$ cat src/rtl/jtag_host_ctrl.sv
// JTAG host controller: TLR reset sequence, then IR/DR scans of 1..MAXLEN bits.
// TMS/TDI are launched on rising TCK; TDO is captured when the TAP samples TDI.
module jtag_host_ctrl #(
  parameter int MAXLEN = 32
) (
  input  logic              TCK,
  input  logic              RST,
  input  logic              start,
  input  logic              is_dr,
  input  logic [5:0]        len,
  input  logic [MAXLEN-1:0] tdi_data,
  input  logic              TDO,
  output logic              TMS,
  output logic              TDI,
  output logic [MAXLEN-1:0] tdo_data,
  output logic              busy,
  output logic              done,
  output logic              err
);

  localparam int CW = $clog2(MAXLEN) + 1;

  typedef enum logic [2:0] {
    TLR_SEQ, IDLE, HDR, SHIFT, TAIL, DONE
  } state_t;

  state_t            r_state;
  state_t            w_state_nxt;
  logic [2:0]        r_seq;
  logic [CW-1:0]     r_bit;
  logic [CW-1:0]     r_cap_idx;
  logic              r_cap;
  logic              r_dr;
  logic [5:0]        r_len;
  logic [MAXLEN-1:0] r_data;
  logic [MAXLEN-1:0] r_tdo;
  logic              r_tms;
  logic              r_tdi;
  logic              r_err;

  logic w_req_ok;
  logic w_accept;
  logic w_last;
  logic w_hdr_end;
  logic w_tms_nxt;
  logic w_tdi_nxt;

  assign w_req_ok  = (len != 6'd0) &&
                     ({26'd0, len} <= 32'(MAXLEN));
  assign w_accept  = (r_state == IDLE) && start && w_req_ok;
  assign w_last    = ({{(32-CW){1'b0}}, r_bit} + 32'd1)
                     == {26'd0, r_len};
  assign w_hdr_end = r_dr ? (r_seq == 3'd2) : (r_seq == 3'd3);

  always_ff @(posedge TCK or posedge RST) begin
    if (RST) begin
      r_state   <= TLR_SEQ;
      r_seq     <= '0;
      r_bit     <= '0;
      r_cap     <= 1'b0;
      r_cap_idx <= '0;
      r_dr      <= 1'b0;
      r_len     <= '0;
      r_data    <= '0;
      r_tdo     <= '0;
      r_tms     <= 1'b1;
      r_tdi     <= 1'b0;
      r_err     <= 1'b0;
    end else begin
      r_state   <= w_state_nxt;
      r_tms     <= w_tms_nxt;
      r_tdi     <= w_tdi_nxt;
      r_seq     <= (w_state_nxt != r_state) ? 3'd0 : r_seq + 3'd1;
      r_bit     <= (r_state == SHIFT) ? r_bit + 1'b1 : '0;
      r_err     <= (r_state == IDLE) && start && !w_req_ok;
      r_cap     <= (r_state == SHIFT);
      r_cap_idx <= r_bit;
      if (w_accept) begin
        r_dr   <= is_dr;
        r_len  <= len;
        r_data <= tdi_data;
        r_tdo  <= '0;
      end else begin
        if (r_state == SHIFT)
          r_data <= r_data >> 1;
        // bit launched on the previous edge is sampled by the TAP now
        if (r_cap) begin
          for (int i = 0; i < MAXLEN; i++)
            if (r_cap_idx == CW'(i))
              r_tdo[i] <= TDO;
        end
      end
    end
  end

  always_comb begin
    w_state_nxt = r_state;
    unique case (r_state)
      TLR_SEQ: if (r_seq == 3'd6) w_state_nxt = IDLE;
      IDLE:    if (w_accept) w_state_nxt = HDR;
      HDR:     if (w_hdr_end) w_state_nxt = SHIFT;
      SHIFT:   if (w_last) w_state_nxt = TAIL;
      TAIL:    if (r_seq == 3'd1) w_state_nxt = DONE;
      DONE:    w_state_nxt = IDLE;
      default: w_state_nxt = TLR_SEQ;
    endcase
  end

  always_comb begin
    w_tms_nxt = 1'b0;
    w_tdi_nxt = 1'b0;
    busy      = (r_state != IDLE);
    done      = (r_state == DONE);
    unique case (r_state)
      TLR_SEQ: w_tms_nxt = (r_seq < 3'd5);
      HDR:     w_tms_nxt = r_dr ? (r_seq == 3'd0)
                                : (r_seq <= 3'd1);
      SHIFT: begin
        w_tms_nxt = w_last;
        w_tdi_nxt = r_data[0];
      end
      TAIL:    w_tms_nxt = (r_seq == 3'd0);
      default: w_tms_nxt = 1'b0;
    endcase
  end

  assign TMS      = r_tms;
  assign TDI      = r_tdi;
  assign tdo_data = r_tdo;
  assign err      = r_err;

endmodule
$ cat config.mk
export PLATFORM = ihp-sg13g2
export DESIGN_NAME = jtag_host_ctrl
export DESIGN_NICKNAME = d
export VERILOG_FILES = /design/src/rtl/jtag_host_ctrl.sv
export SDC_FILE = /design/constraint.sdc
export NUM_CORES = 1
export LEC_CHECK = 0
export BUFFER_PORTS_ARGS = -buffer_cell sg13g2_buf_2
export CAP_MARGIN = 5
export CELL_PAD_IN_SITES_DETAIL_PLACEMENT = 0
export CELL_PAD_IN_SITES_GLOBAL_PLACEMENT = 1
export CORE_MARGIN = 35
export CORE_UTILIZATION = 40
export CTS_BUF_LIST = sg13g2_buf_4
export CTS_CLUSTER_SIZE = 8
export DETAILED_ROUTE_END_ITERATION = 7
export PLACE_DENSITY_LB_ADDON = 0.2
export SLEW_MARGIN = 20
export SYNTH_ARGS = -nofsm -noshare
export SYNTH_HDL_FRONTEND = slang
export SYNTH_SLANG_ARGS = --single-unit
$ cat constraint.sdc
create_clock -name TCK -period 2 [get_ports TCK]
set_input_delay 0 -clock TCK [delete_from_list [all_inputs] [get_ports TCK]]
set_output_delay 0 -clock TCK [all_outputs]
set_load 0.05 [all_outputs]
==> impl_metrics.env, run 1 <==
export IMPL_status="complete, but fails checks"
export IMPL_violations="fanout limit"
export IMPL_synth_seq_cells=93
export IMPL_drv_fanout=1
export IMPL_r2r_start="r_state[0]$_DFF_PP0_"
export IMPL_avgViaCountPerCell=5.79
export IMPL_period_needed_ns=1.52
export IMPL_grt_max_degree=17
export IMPL_crit_top_cell="buf_1"
export IMPL_postSynthNetCount=474
export IMPL_initial_core_util_pct=41.1
export IMPL_max_vdd_ir_drop_mv=9.95
export IMPL_whs_ns=0.0713
export IMPL_switching_share_pct=24.2
export IMPL_wirelength_mm=16.1
export IMPL_worstSetupPathType="in2reg"
export IMPL_drv_slew=0
export IMPL_r2r_cells=8
export IMPL_fin_area_mm2=0.00975
export IMPL_layout_nets=639
export IMPL_grt_util_all_layers_pct=4.78
export IMPL_yosysTopAreaCell="dfrbpq_1"
export IMPL_setup_viol=0
export IMPL_cp_top_family="buffers and inverters"
export IMPL_worst_pin_slew_ns=0.277
export IMPL_yosysTopAreaCellShare_pct=55.7
export IMPL_antenna_left=0
export IMPL_numCtsBuffers=17
export IMPL_wl_per_cell_um=27.0
export IMPL_vias=3457
export IMPL_synth_warning_count=1
export IMPL_rsz0062_at_grt="no"
export IMPL_tap_cells=0
export IMPL_period_share_pct=76.1
export IMPL_netlist_area_mm2=0.00819
export IMPL_hold_viol_final=0
export IMPL_cts_tree="done"
export IMPL_cp_num_buf_inv=6
export IMPL_die_w_um=213
export IMPL_endpoint_kind="register"
export IMPL_crit_chain="dlygate4sd3_1 > buf_2 > nor4_2 > nand3_1 > nand3_1 > buf_1 > buf_1 > buf_1 > buf_1 > and2_1"
export IMPL_r2r_slack_ns=0.55
export IMPL_clk_insertion_delay_late_ns=0.29
export IMPL_cts_buffer_depth=2
export IMPL_die_height_um=213
export IMPL_synth_cell_type_count=31
export IMPL_setup_tns_final_ns=0
export IMPL_worstSetupPathDepth=10
export IMPL_htreeDepth=4
export IMPL_pwr_share_seq_pct=64.4
export IMPL_drc=0
export IMPL_power_mw=5.29
export IMPL_seq_area_frac_synth_pct=55.7
export IMPL_r2r_end="tdo_data[17]$_DFFE_PP0P_"
export IMPL_worst_ep_arrival_time_ns=1.69
export IMPL_post_route_util_pct=48.9
export IMPL_fin_ws_ns=0.478
export IMPL_start_kind="primary input"
export IMPL_hpwl_mm=12.8
export IMPL_slew_headroom_pct=89.0
export IMPL_clock_fmax_ghz=0.657
export IMPL_cp_max_fo=8
export IMPL_cts_setup_buffers=0
export IMPL_p_sw_mw=1.28
export IMPL_cts_sinks=93
export IMPL_cp_required_ns=2.17
export IMPL_first_global_vias=3700
export IMPL_dpl_cell_count=536
export IMPL_grt_pass1_wl_mm=24.9
export IMPL_overflow=0
export IMPL_nFillCells=1155
export IMPL_placed_cell_area_mm2=0.00882
export IMPL_combPwrFrac_pct=22.3
export IMPL_ios=80
export IMPL_fp_dieArea_mm2=0.0454
export IMPL_syn_inst=431
export IMPL_power_density_mw_per_mm2=542
export IMPL_cpMaxStageDelayCell="dlygate4sd3_1"
export IMPL_cap_violations=0
export IMPL_first_iter_violations=180
export IMPL_area_delta_synth_final_pct=19.1
export IMPL_hp_class="in2async"
export IMPL_gp_congestion=0.502
export IMPL_slowest_delay_ns=0.36
export IMPL_clock_skew_final_ns=0.00906
export IMPL_p_leak_nw=692
export IMPL_p_int_mw=4.00
export IMPL_avgSynthCellArea_um2=19.0
export IMPL_path_clk_slew_ns=0.05
export IMPL_ys_flop_type="dfrbpq_1"
export IMPL_synth_area_top_cells="dfrbpq_1, mux2_1, a22oi_1, and2_1, nand3_1"
export IMPL_insertedDiodeCount=0
export IMPL_firstDrtPassIters=4
export IMPL_coreArea_mm2=0.0199
export IMPL_pre_cts_slack_ns=0.540
export IMPL_cts_root_buffer="buf_4"
export IMPL_antenna_found_initial=0
export IMPL_instances_no_fill=597
export IMPL_rows=37
export IMPL_portBuffers=79
export IMPL_clkPwrFrac_pct=13.3
export IMPL_drive_above_1_share_pct=16.9
## repair_timing
action                    4_1_cts  5_1_grt
resized for setup               0        0
hold endpoints to repair       44        0
hold buffers                   41        0
## sequential cells by signal, indices dropped and copies added (netlist names)
| register | count |
|---|---|
| r_data | 32 |
| tdo_data | 32 |
| r_bit | 6 |
| r_cap_idx | 6 |
| r_len | 6 |
| r_seq | 3 |
| r_state | 3 |
| TDI | 1 |
| TMS | 1 |
| err | 1 |
| r_cap | 1 |
| r_dr | 1 |
## cells in the final DEF, fill, tap and decap left out, types with 3 or more instances in the layout
cell	count
dfrbpq_1	93
buf_2	80
buf_1	50
nand2_1	43
dlygate4sd3_1	41
nor2_1	37
and2_1	37
nand3_1	37
a22oi_1	33
mux2_1	33
buf_4	17
inv_1	15
o21ai_1	12
nor2b_1	12
nor3_1	9
a21oi_1	9
xor2_1	6
xnor2_1	6
nand3b_1	4
nand2b_1	4
a21o_1	3
or2_1	3
## logic make-up (layout without fill, tap and decap cells)
kind of cell    Yosys count  in the layout  share of synthesized area (%)
simple gates            195            195                           20.6
xor+xnor                 12             12                           2.13
buf+inv                  37            203                           6.36
compound gates           60             60                           7.70
mux                      34             34                           7.56
flops                    93             93                           55.7
## power groups by stage
stage | Sequential, mW | Combinational (mW) | Clock (mW)
floorplan | 3.47 | 0.795 | 0
global placement | 3.44 | 1.13 | 0
CTS | 3.41 | 1.19 | 0.728
detailed placement | 3.45 | 1.14 | 0
global route | 3.45 | 1.31 | 0.794
finish | 3.41 | 1.18 | 0.702
## final cells by class
cell class	count	area [um2]	area share, %
timing repair buffer	171	1760	18.0
sequential	93	4560	46.7
clock inverter	3	16.3	0.167
clock buffer	17	247	2.53
multi-input combinational	301	3110	31.9
inverter	12	65.3	0.670
## cell usage after synthesis, types with 6 or more instances
cell type and n:
a21oi_1 9, a22oi_1 33, and2_1 37, buf_1 10
buf_8 7, dfrbpq_1 93, inv_1 12, mux2_1 33
nand2_1 43, nand3_1 37, nor2_1 37, nor2b_1 12
nor3_1 9, o21ai_1 12, xnor2_1 6, xor2_1 6
## worst max-delay path by stage
| stage | start | endpoint | slack, ns |
|---|---|---|---|
| 3_3_place_gp | r_state[0]$_DFF_PP0_ | tdo_data[18]$_DFFE_PP0P_ | 0.59 |
| 2_1_floorplan | RST | TDI$_DFF_PP0_ | 0.19 |
| 5_1_grt | len[2] | tdo_data[17]$_DFFE_PP0P_ | 0.34 |
| 3_5_place_dp | len[1] | tdo_data[0]$_DFFE_PP0P_ | 0.54 |
| 6_report | len[2] | tdo_data[17]$_DFFE_PP0P_ | 0.48 |
| 4_1_cts | len[1] | tdo_data[17]$_DFFE_PP0P_ | 0.48 |
## routing by layer
metal	part of all wire, %	wire length, um	vias up	GRT usage (%)
Metal1	-	-	1886	-
Metal4	1.1	185	0	0
Metal2	53	8520	1541	11.5
Metal5	0	0	-	0
Metal3	46	7450	30	7.94
Power figures use the tool's default switching activity.
==> inputs of run 2 (changes only) <==
==> constraint.sdc (replaced) <==
create_clock -name TCK -period 1.5 [get_ports TCK]
set_input_delay 0 -clock TCK [delete_from_list [all_inputs] [get_ports TCK]]
set_output_delay 0 -clock TCK [all_outputs]
set_load 0.05 [all_outputs]
==> run 2 against run 1 <==
  * The run still ends with fanout limit unresolved
  * Clock-buffer cell count stayed put
  * Worst hold slack better by 0.16 ns
  * Final cell count is 0.84% higher
  * Die area stayed put
  * Clock power is 35% higher
  * Power is 35% higher
  * Utilization is 0.45 points higher
  * Sequential power is 33% higher
  * Clock skew is 0.0016 ns higher
  * Setup slack worse by 0.31 ns
  * Via count is 2.4% higher
  * Non-clock buffer count is 5 higher
  * Highest routed layer unchanged
==> impl_metrics.env, run 2 (same netlist as run 1, synthesis figures left out) <==
export IMPL_cap_violations=0
export IMPL_initial_core_util_pct=41.1
export IMPL_coreArea_mm2=0.0199
export IMPL_htreeDepth=4
export IMPL_endpoint_kind="register"
export IMPL_worst_ep_arrival_time_ns=1.51
export IMPL_cp_top_family="buffers and inverters"
export IMPL_layout_common_cells="dfrbpq_1, buf_2, buf_1, nand2_1, dlygate4sd3_1"
export IMPL_slew_headroom_pct=90.1
export IMPL_drv_fanout=1
export IMPL_drt_metal2_wl_mm=8.55
export IMPL_insertedDiodeCount=0
export IMPL_worst_pin_slew_ns=0.247
export IMPL_rows=37
export IMPL_clock_skew_final_ns=0.0107
export IMPL_combPwrFrac_pct=23.1
export IMPL_vias=3540
export IMPL_period_needed_ns=1.34
export IMPL_ios=80
export IMPL_clock_fmax_ghz=0.749
export IMPL_start_kind="primary input"
export IMPL_power_density_mw_per_mm2=725
export IMPL_cp_num_buf_inv=4
export IMPL_firstDrtPassIters=4
export IMPL_cts_sinks=93
export IMPL_power_mw=7.13
export IMPL_drv_slew=0
export IMPL_area_delta_synth_final_pct=20.2
export IMPL_tap_cells=0
export IMPL_avgViaCountPerCell=5.88
export IMPL_gp_congestion=0.501
export IMPL_p_sw_mw=1.74
export IMPL_clk_insertion_delay_late_ns=0.29
export IMPL_grt_max_degree=17
export IMPL_numCtsBuffers=17
export IMPL_antenna_found_initial=0
export IMPL_p_int_mw=5.39
export IMPL_first_global_vias=3736
export IMPL_cpMaxStageDelayCell="dlygate4sd3_1"
export IMPL_clkPwrFrac_pct=13.3
export IMPL_grt_pass1_wl_mm=25.1
export IMPL_antenna_left=0
export IMPL_hold_viol_final=0
export IMPL_drc=0
export IMPL_portBuffers=79
export IMPL_wl_per_cell_um=27.4
export IMPL_grt_util_all_layers_pct=4.83
export IMPL_cts_tree="done"
export IMPL_p_leak_nw=686
export IMPL_first_iter_violations=127
export IMPL_hp_class="reg2reg"
export IMPL_hpwl_mm=12.8
export IMPL_die_height_um=213
export IMPL_cts_root_buffer="buf_4"
export IMPL_overflow=0
export IMPL_worstSetupPathType="in2reg"
export IMPL_fp_dieArea_mm2=0.0454
export IMPL_cp_required_ns=1.67
export IMPL_wl_metal3_mm=7.67
export IMPL_path_clk_slew_ns=0.05
export IMPL_cts_buffer_depth=2
export IMPL_setup_viol=0
export IMPL_slowest_delay_ns=0.36
export IMPL_wirelength_mm=16.5
export IMPL_rsz0062_at_grt="no"
export IMPL_final_common_cell="dfrbpq_1"
export IMPL_period_share_pct=89.0
export IMPL_switching_share_pct=24.5
export IMPL_pwr_share_seq_pct=63.6
export IMPL_setup_tns_final_ns=0
export IMPL_post_route_util_pct=49.4
export IMPL_cp_max_fo=8
export IMPL_layout_nets=644
export IMPL_die_w_um=213
export IMPL_drive_above_1_share_pct=18.1
export IMPL_violations="fanout limit"
export IMPL_max_vdd_ir_drop_mv=7.72
export IMPL_wl_metal4_um=264
export IMPL_status="complete, but fails checks"
export IMPL_crit_chain="dlygate4sd3_1 > buf_2 > nor4_2 > nand3_1 > nand3_1 > buf_1 > buf_1 > and2_1"
[run 2: changes by cell type in the layout (fill, tap and decap cells not counted), sizes merged]
cell	change
dlygate4sd3	+1
buf	+4
[run 2: path summary, 6_finish.rpt]
kind	start	to	slack (ns)	cells after the start
hold / removal	r_bit[3]$_DFF_PP0_	r_cap_idx[3]$_DFF_PP0_	0.23	0
setup / recovery	len[2]	tdo_data[14]$_DFFE_PP0P_	0.16	8
min in group asynchronous	RST	r_data[4]$_DFFE_PP0P_	0.36	3
hold reg to reg	r_bit[3]$_DFF_PP0_	r_cap_idx[3]$_DFF_PP0_	0.23	0
max in group asynchronous	RST	tdo_data[8]$_DFFE_PP0P_	0.67	5
setup reg to reg	r_state[0]$_DFF_PP0_	r_data[6]$_DFFE_PP0P_	0.18	7
[run 2: power groups by stage]
stage               clock network [mW]  logic (mW)  registers (mW)
finish                           0.950        1.65            4.53
global route                      1.07        1.84            4.58
CTS                              0.994        1.66            4.53
detailed placement                   0        1.59            4.58
global placement                     0        1.56            4.57
floorplan                            0        1.06            4.62
[run 2: routing by layer]
layer,global-route usage (%),vias up,part of all wire (%)
Metal5,0,-,0
Metal4,0,0,1.6
Metal3,8.12,42,47
Metal2,11.5,1600,52
Metal1,-,1898,-
[run 2: final cells by class]
cell class	instances	area, um2
fillers	1164	10100
clock inverters	3	16.3
inverters	12	67.1
multi-input cells	301	3110
repair buffers	176	1850
flip-flops and latches	93	4560
clock buffers	17	247
[run 2: worst register-to-register path: stages (launching register included)]
cell,delay [ns]
dfrbpq_1,0.22
nor2b_1,0.18
and3_1,0.19
and3_1,0.21
buf_8,0.12
buf_1,0.15
a22oi_1,0.10
nand2_1,0.05
[run 2: repair_timing]
item | in CTS | in global routing
setup buffers | 0 | 0
resized for setup | 0 | 0
hold endpoints to repair | 43 | 2
hold buffers | 41 | 1
[run 2: per-stage QoR]
step	hold slack, ns	cell area (um2)	setup WS (ns)	cells
after floorplan	0.0956	8190	0.403	431
after global routing	0.232	9840	0.00206	602
after CTS	0.00455	9820	0.137	601
after global placement	0.178	8890	0.188	540
final	0.227	9840	0.165	602
after detailed placement	0.182	8890	0.175	540
==> inputs of run 3 (changes only) <==
--- a/config.mk
+++ b/config.mk
@@ -10,7 +10,7 @@
 export CELL_PAD_IN_SITES_DETAIL_PLACEMENT = 0
 export CELL_PAD_IN_SITES_GLOBAL_PLACEMENT = 1
 export CORE_MARGIN = 35
-export CORE_UTILIZATION = 40
+export CORE_UTILIZATION = 35
 export CTS_BUF_LIST = sg13g2_buf_4
 export CTS_CLUSTER_SIZE = 8
 export DETAILED_ROUTE_END_ITERATION = 7
==> run 3 against run 2 <==
  * The run still ends with fanout limit unresolved
  * Worst hold slack gained 0.0075 ns
  * Routed wire length grew 1.9%
  * Power shrank 0.37%
  * Setup slack gained 0.017 ns
  * First-iteration DRC count shrank 12%
  * Largest power group unchanged
==> impl_metrics.env, run 3 (same netlist as run 1, synthesis figures left out) <==
export IMPL_cts_root_buffer="buf_4"
export IMPL_cp_top_family="buffers and inverters"
export IMPL_r2r_cells=6
export IMPL_htreeDepth=4
export IMPL_slew_headroom_pct=90.4
export IMPL_fp_dieArea_mm2=0.0497
export IMPL_portBuffers=79
export IMPL_wl_per_cell_um=27.9
export IMPL_cts_tree="done"
export IMPL_layout_nets=643
export IMPL_multi_input_area_mm2=0.00311
export IMPL_grt_util_all_layers_pct=4.59
export IMPL_violations="fanout limit"
export IMPL_ios=80
export IMPL_pre_cts_slack_ns=0.207
export IMPL_die_w_um=223
export IMPL_cp_num_buf_inv=4
export IMPL_nFillCells=1375
export IMPL_firstDrtPassIters=5
export IMPL_hold_viol_final=0
export IMPL_area_sequential_mm2=0.00456
export IMPL_power_mw=7.10
export IMPL_layout_common_cells="dfrbpq_1, buf_2, buf_1, nand2_1, dlygate4sd3_1"
export IMPL_gp_congestion=0.525
export IMPL_die_height_um=223
export IMPL_vias=3486
export IMPL_setup_viol=0
export IMPL_clk_insertion_delay_late_ns=0.30
export IMPL_period_needed_ns=1.32
export IMPL_avgViaCountPerCell=5.80
export IMPL_cts_sinks=93
export IMPL_wirelength_mm=16.8
export IMPL_slowest_delay_ns=0.36
export IMPL_tap_cells=0
export IMPL_hpwl_mm=13.1
export IMPL_hold_start="r_bit[3]$_DFF_PP0_"
export IMPL_antenna_found_initial=0
export IMPL_hold_depth=0
export IMPL_path_clk_slew_ns=0.05
export IMPL_endpoint_kind="register"
export IMPL_status="complete, but fails checks"
export IMPL_min_to="r_cap_idx[3]$_DFF_PP0_"
export IMPL_setup_tns_final_ns=0
export IMPL_worst_pin_slew_ns=0.240
export IMPL_rows=39
export IMPL_insertedDiodeCount=0
export IMPL_p_leak_nw=843
export IMPL_first_global_vias=3796
export IMPL_drv_fanout=1
export IMPL_overflow=0
export IMPL_antenna_left=0
export IMPL_start_kind="primary input"
export IMPL_fin_ws_ns=0.181
export IMPL_initial_core_util_pct=36.4
export IMPL_crit_top_cell="nand3_1"
export IMPL_r2r_slack_ns=0.20
export IMPL_area_delta_synth_final_pct=20.2
export IMPL_dpl_cell_count=538
export IMPL_top_layer="Metal4"
export IMPL_final_common_cell="dfrbpq_1"
export IMPL_r2r_start="r_state[0]$_DFF_PP0_"
export IMPL_drc=0
export IMPL_drive_above_1_share_pct=17.6
export IMPL_r2r_end="r_data[19]$_DFFE_PP0P_"
export IMPL_cap_violations=0
export IMPL_cpMaxStageDelayCell="dlygate4sd3_1"
export IMPL_clock_skew_final_ns=0.00466
export IMPL_grt_max_degree=17
export IMPL_wl_metal3_mm=7.86
export IMPL_crit_chain="dlygate4sd3_1 > buf_2 > nor4_2 > nand3_1 > nand3_1 > buf_2 > buf_1 > nand3_1 > nand2_1"
export IMPL_grt_pass1_wl_mm=25.3
export IMPL_cp_max_fo=8
export IMPL_cp_required_ns=1.68
export IMPL_rsz0062_at_grt="no"
export IMPL_instances_no_fill=601
export IMPL_first_iter_violations=112
export IMPL_clock_fmax_ghz=0.758
export IMPL_coreArea_mm2=0.0225
export IMPL_drt_metal2_wl_mm=8.81
export IMPL_max_vdd_ir_drop_mv=9.00
export IMPL_wl_metal4_um=123
export IMPL_power_density_mw_per_mm2=722
export IMPL_drv_slew=0
export IMPL_cts_buffer_depth=2
export IMPL_hp_class="reg2reg"
export IMPL_numCtsBuffers=17
export IMPL_period_share_pct=87.9
export IMPL_worstSetupPathType="in2reg"
export IMPL_worst_ep_arrival_time_ns=1.50
run 3: final cells by class:
type,count,share of cell area [%]
multi-input cells,301,31.6
flip-flops and latches,93,46.3
repair buffers,175,18.8
clock buffers,17,2.51
clock inverters,3,0.166
inverters,12,0.682
run 3: power breakdown:
group	switching, mW	internal, mW
Combinational	0.903	0.711
Clock	0.520	0.419
Sequential	0.312	4.24
run 3: worst max-delay path by stage:
stage,from,endpoint,depth (start not counted)
after floorplan,r_bit[1]$_DFF_PP0_,r_state[2]$_DFF_PP0_,5
after CTS,r_state[0]$_DFF_PP0_,r_data[19]$_DFFE_PP0P_,6
final,len[1],r_data[15]$_DFFE_PP0P_,9
after detailed placement,r_state[0]$_DFF_PP0_,r_data[19]$_DFFE_PP0P_,6
after global routing,len[1],r_data[11]$_DFFE_PP0P_,9
after global placement,r_state[0]$_DFF_PP0_,r_data[23]$_DFFE_PP0P_,6
run 3: worst reg2reg max path: stages (launching register included):
cell	delay, ns
dfrbpq_1	0.22
nor2b_1	0.18
and3_1	0.19
and3_1	0.24
buf_1	0.22
a22oi_1	0.10
nand2_1	0.04
run 3: stage by stage:
| step | instance area [um2] | util (%) | hold WS, ns |
|---|---|---|---|
| after CTS | 9840 | 43.7 | 0.220 |
| after global placement | 8880 | 39.5 | 0.180 |
| final | 9840 | 43.7 | 0.234 |
| after floorplan | 8190 | - | 0.0956 |
| after detailed placement | 8880 | 39.5 | 0.183 |
| after global routing | 9840 | 43.7 | 0.203 |
run 3: repair_timing:
action,in CTS,in global routing
resized for setup,0,0
setup buffers,0,0
endpoints found under the hold margin,48,0
endpoints found under the setup margin,0,0
hold buffers,43,0
run 3: layer usage:
layer   vias up  GRT usage (%)
Metal1     1900              -
Metal2     1560           10.6
Metal3       26           8.02
Metal4        0              0
Metal5        -              0
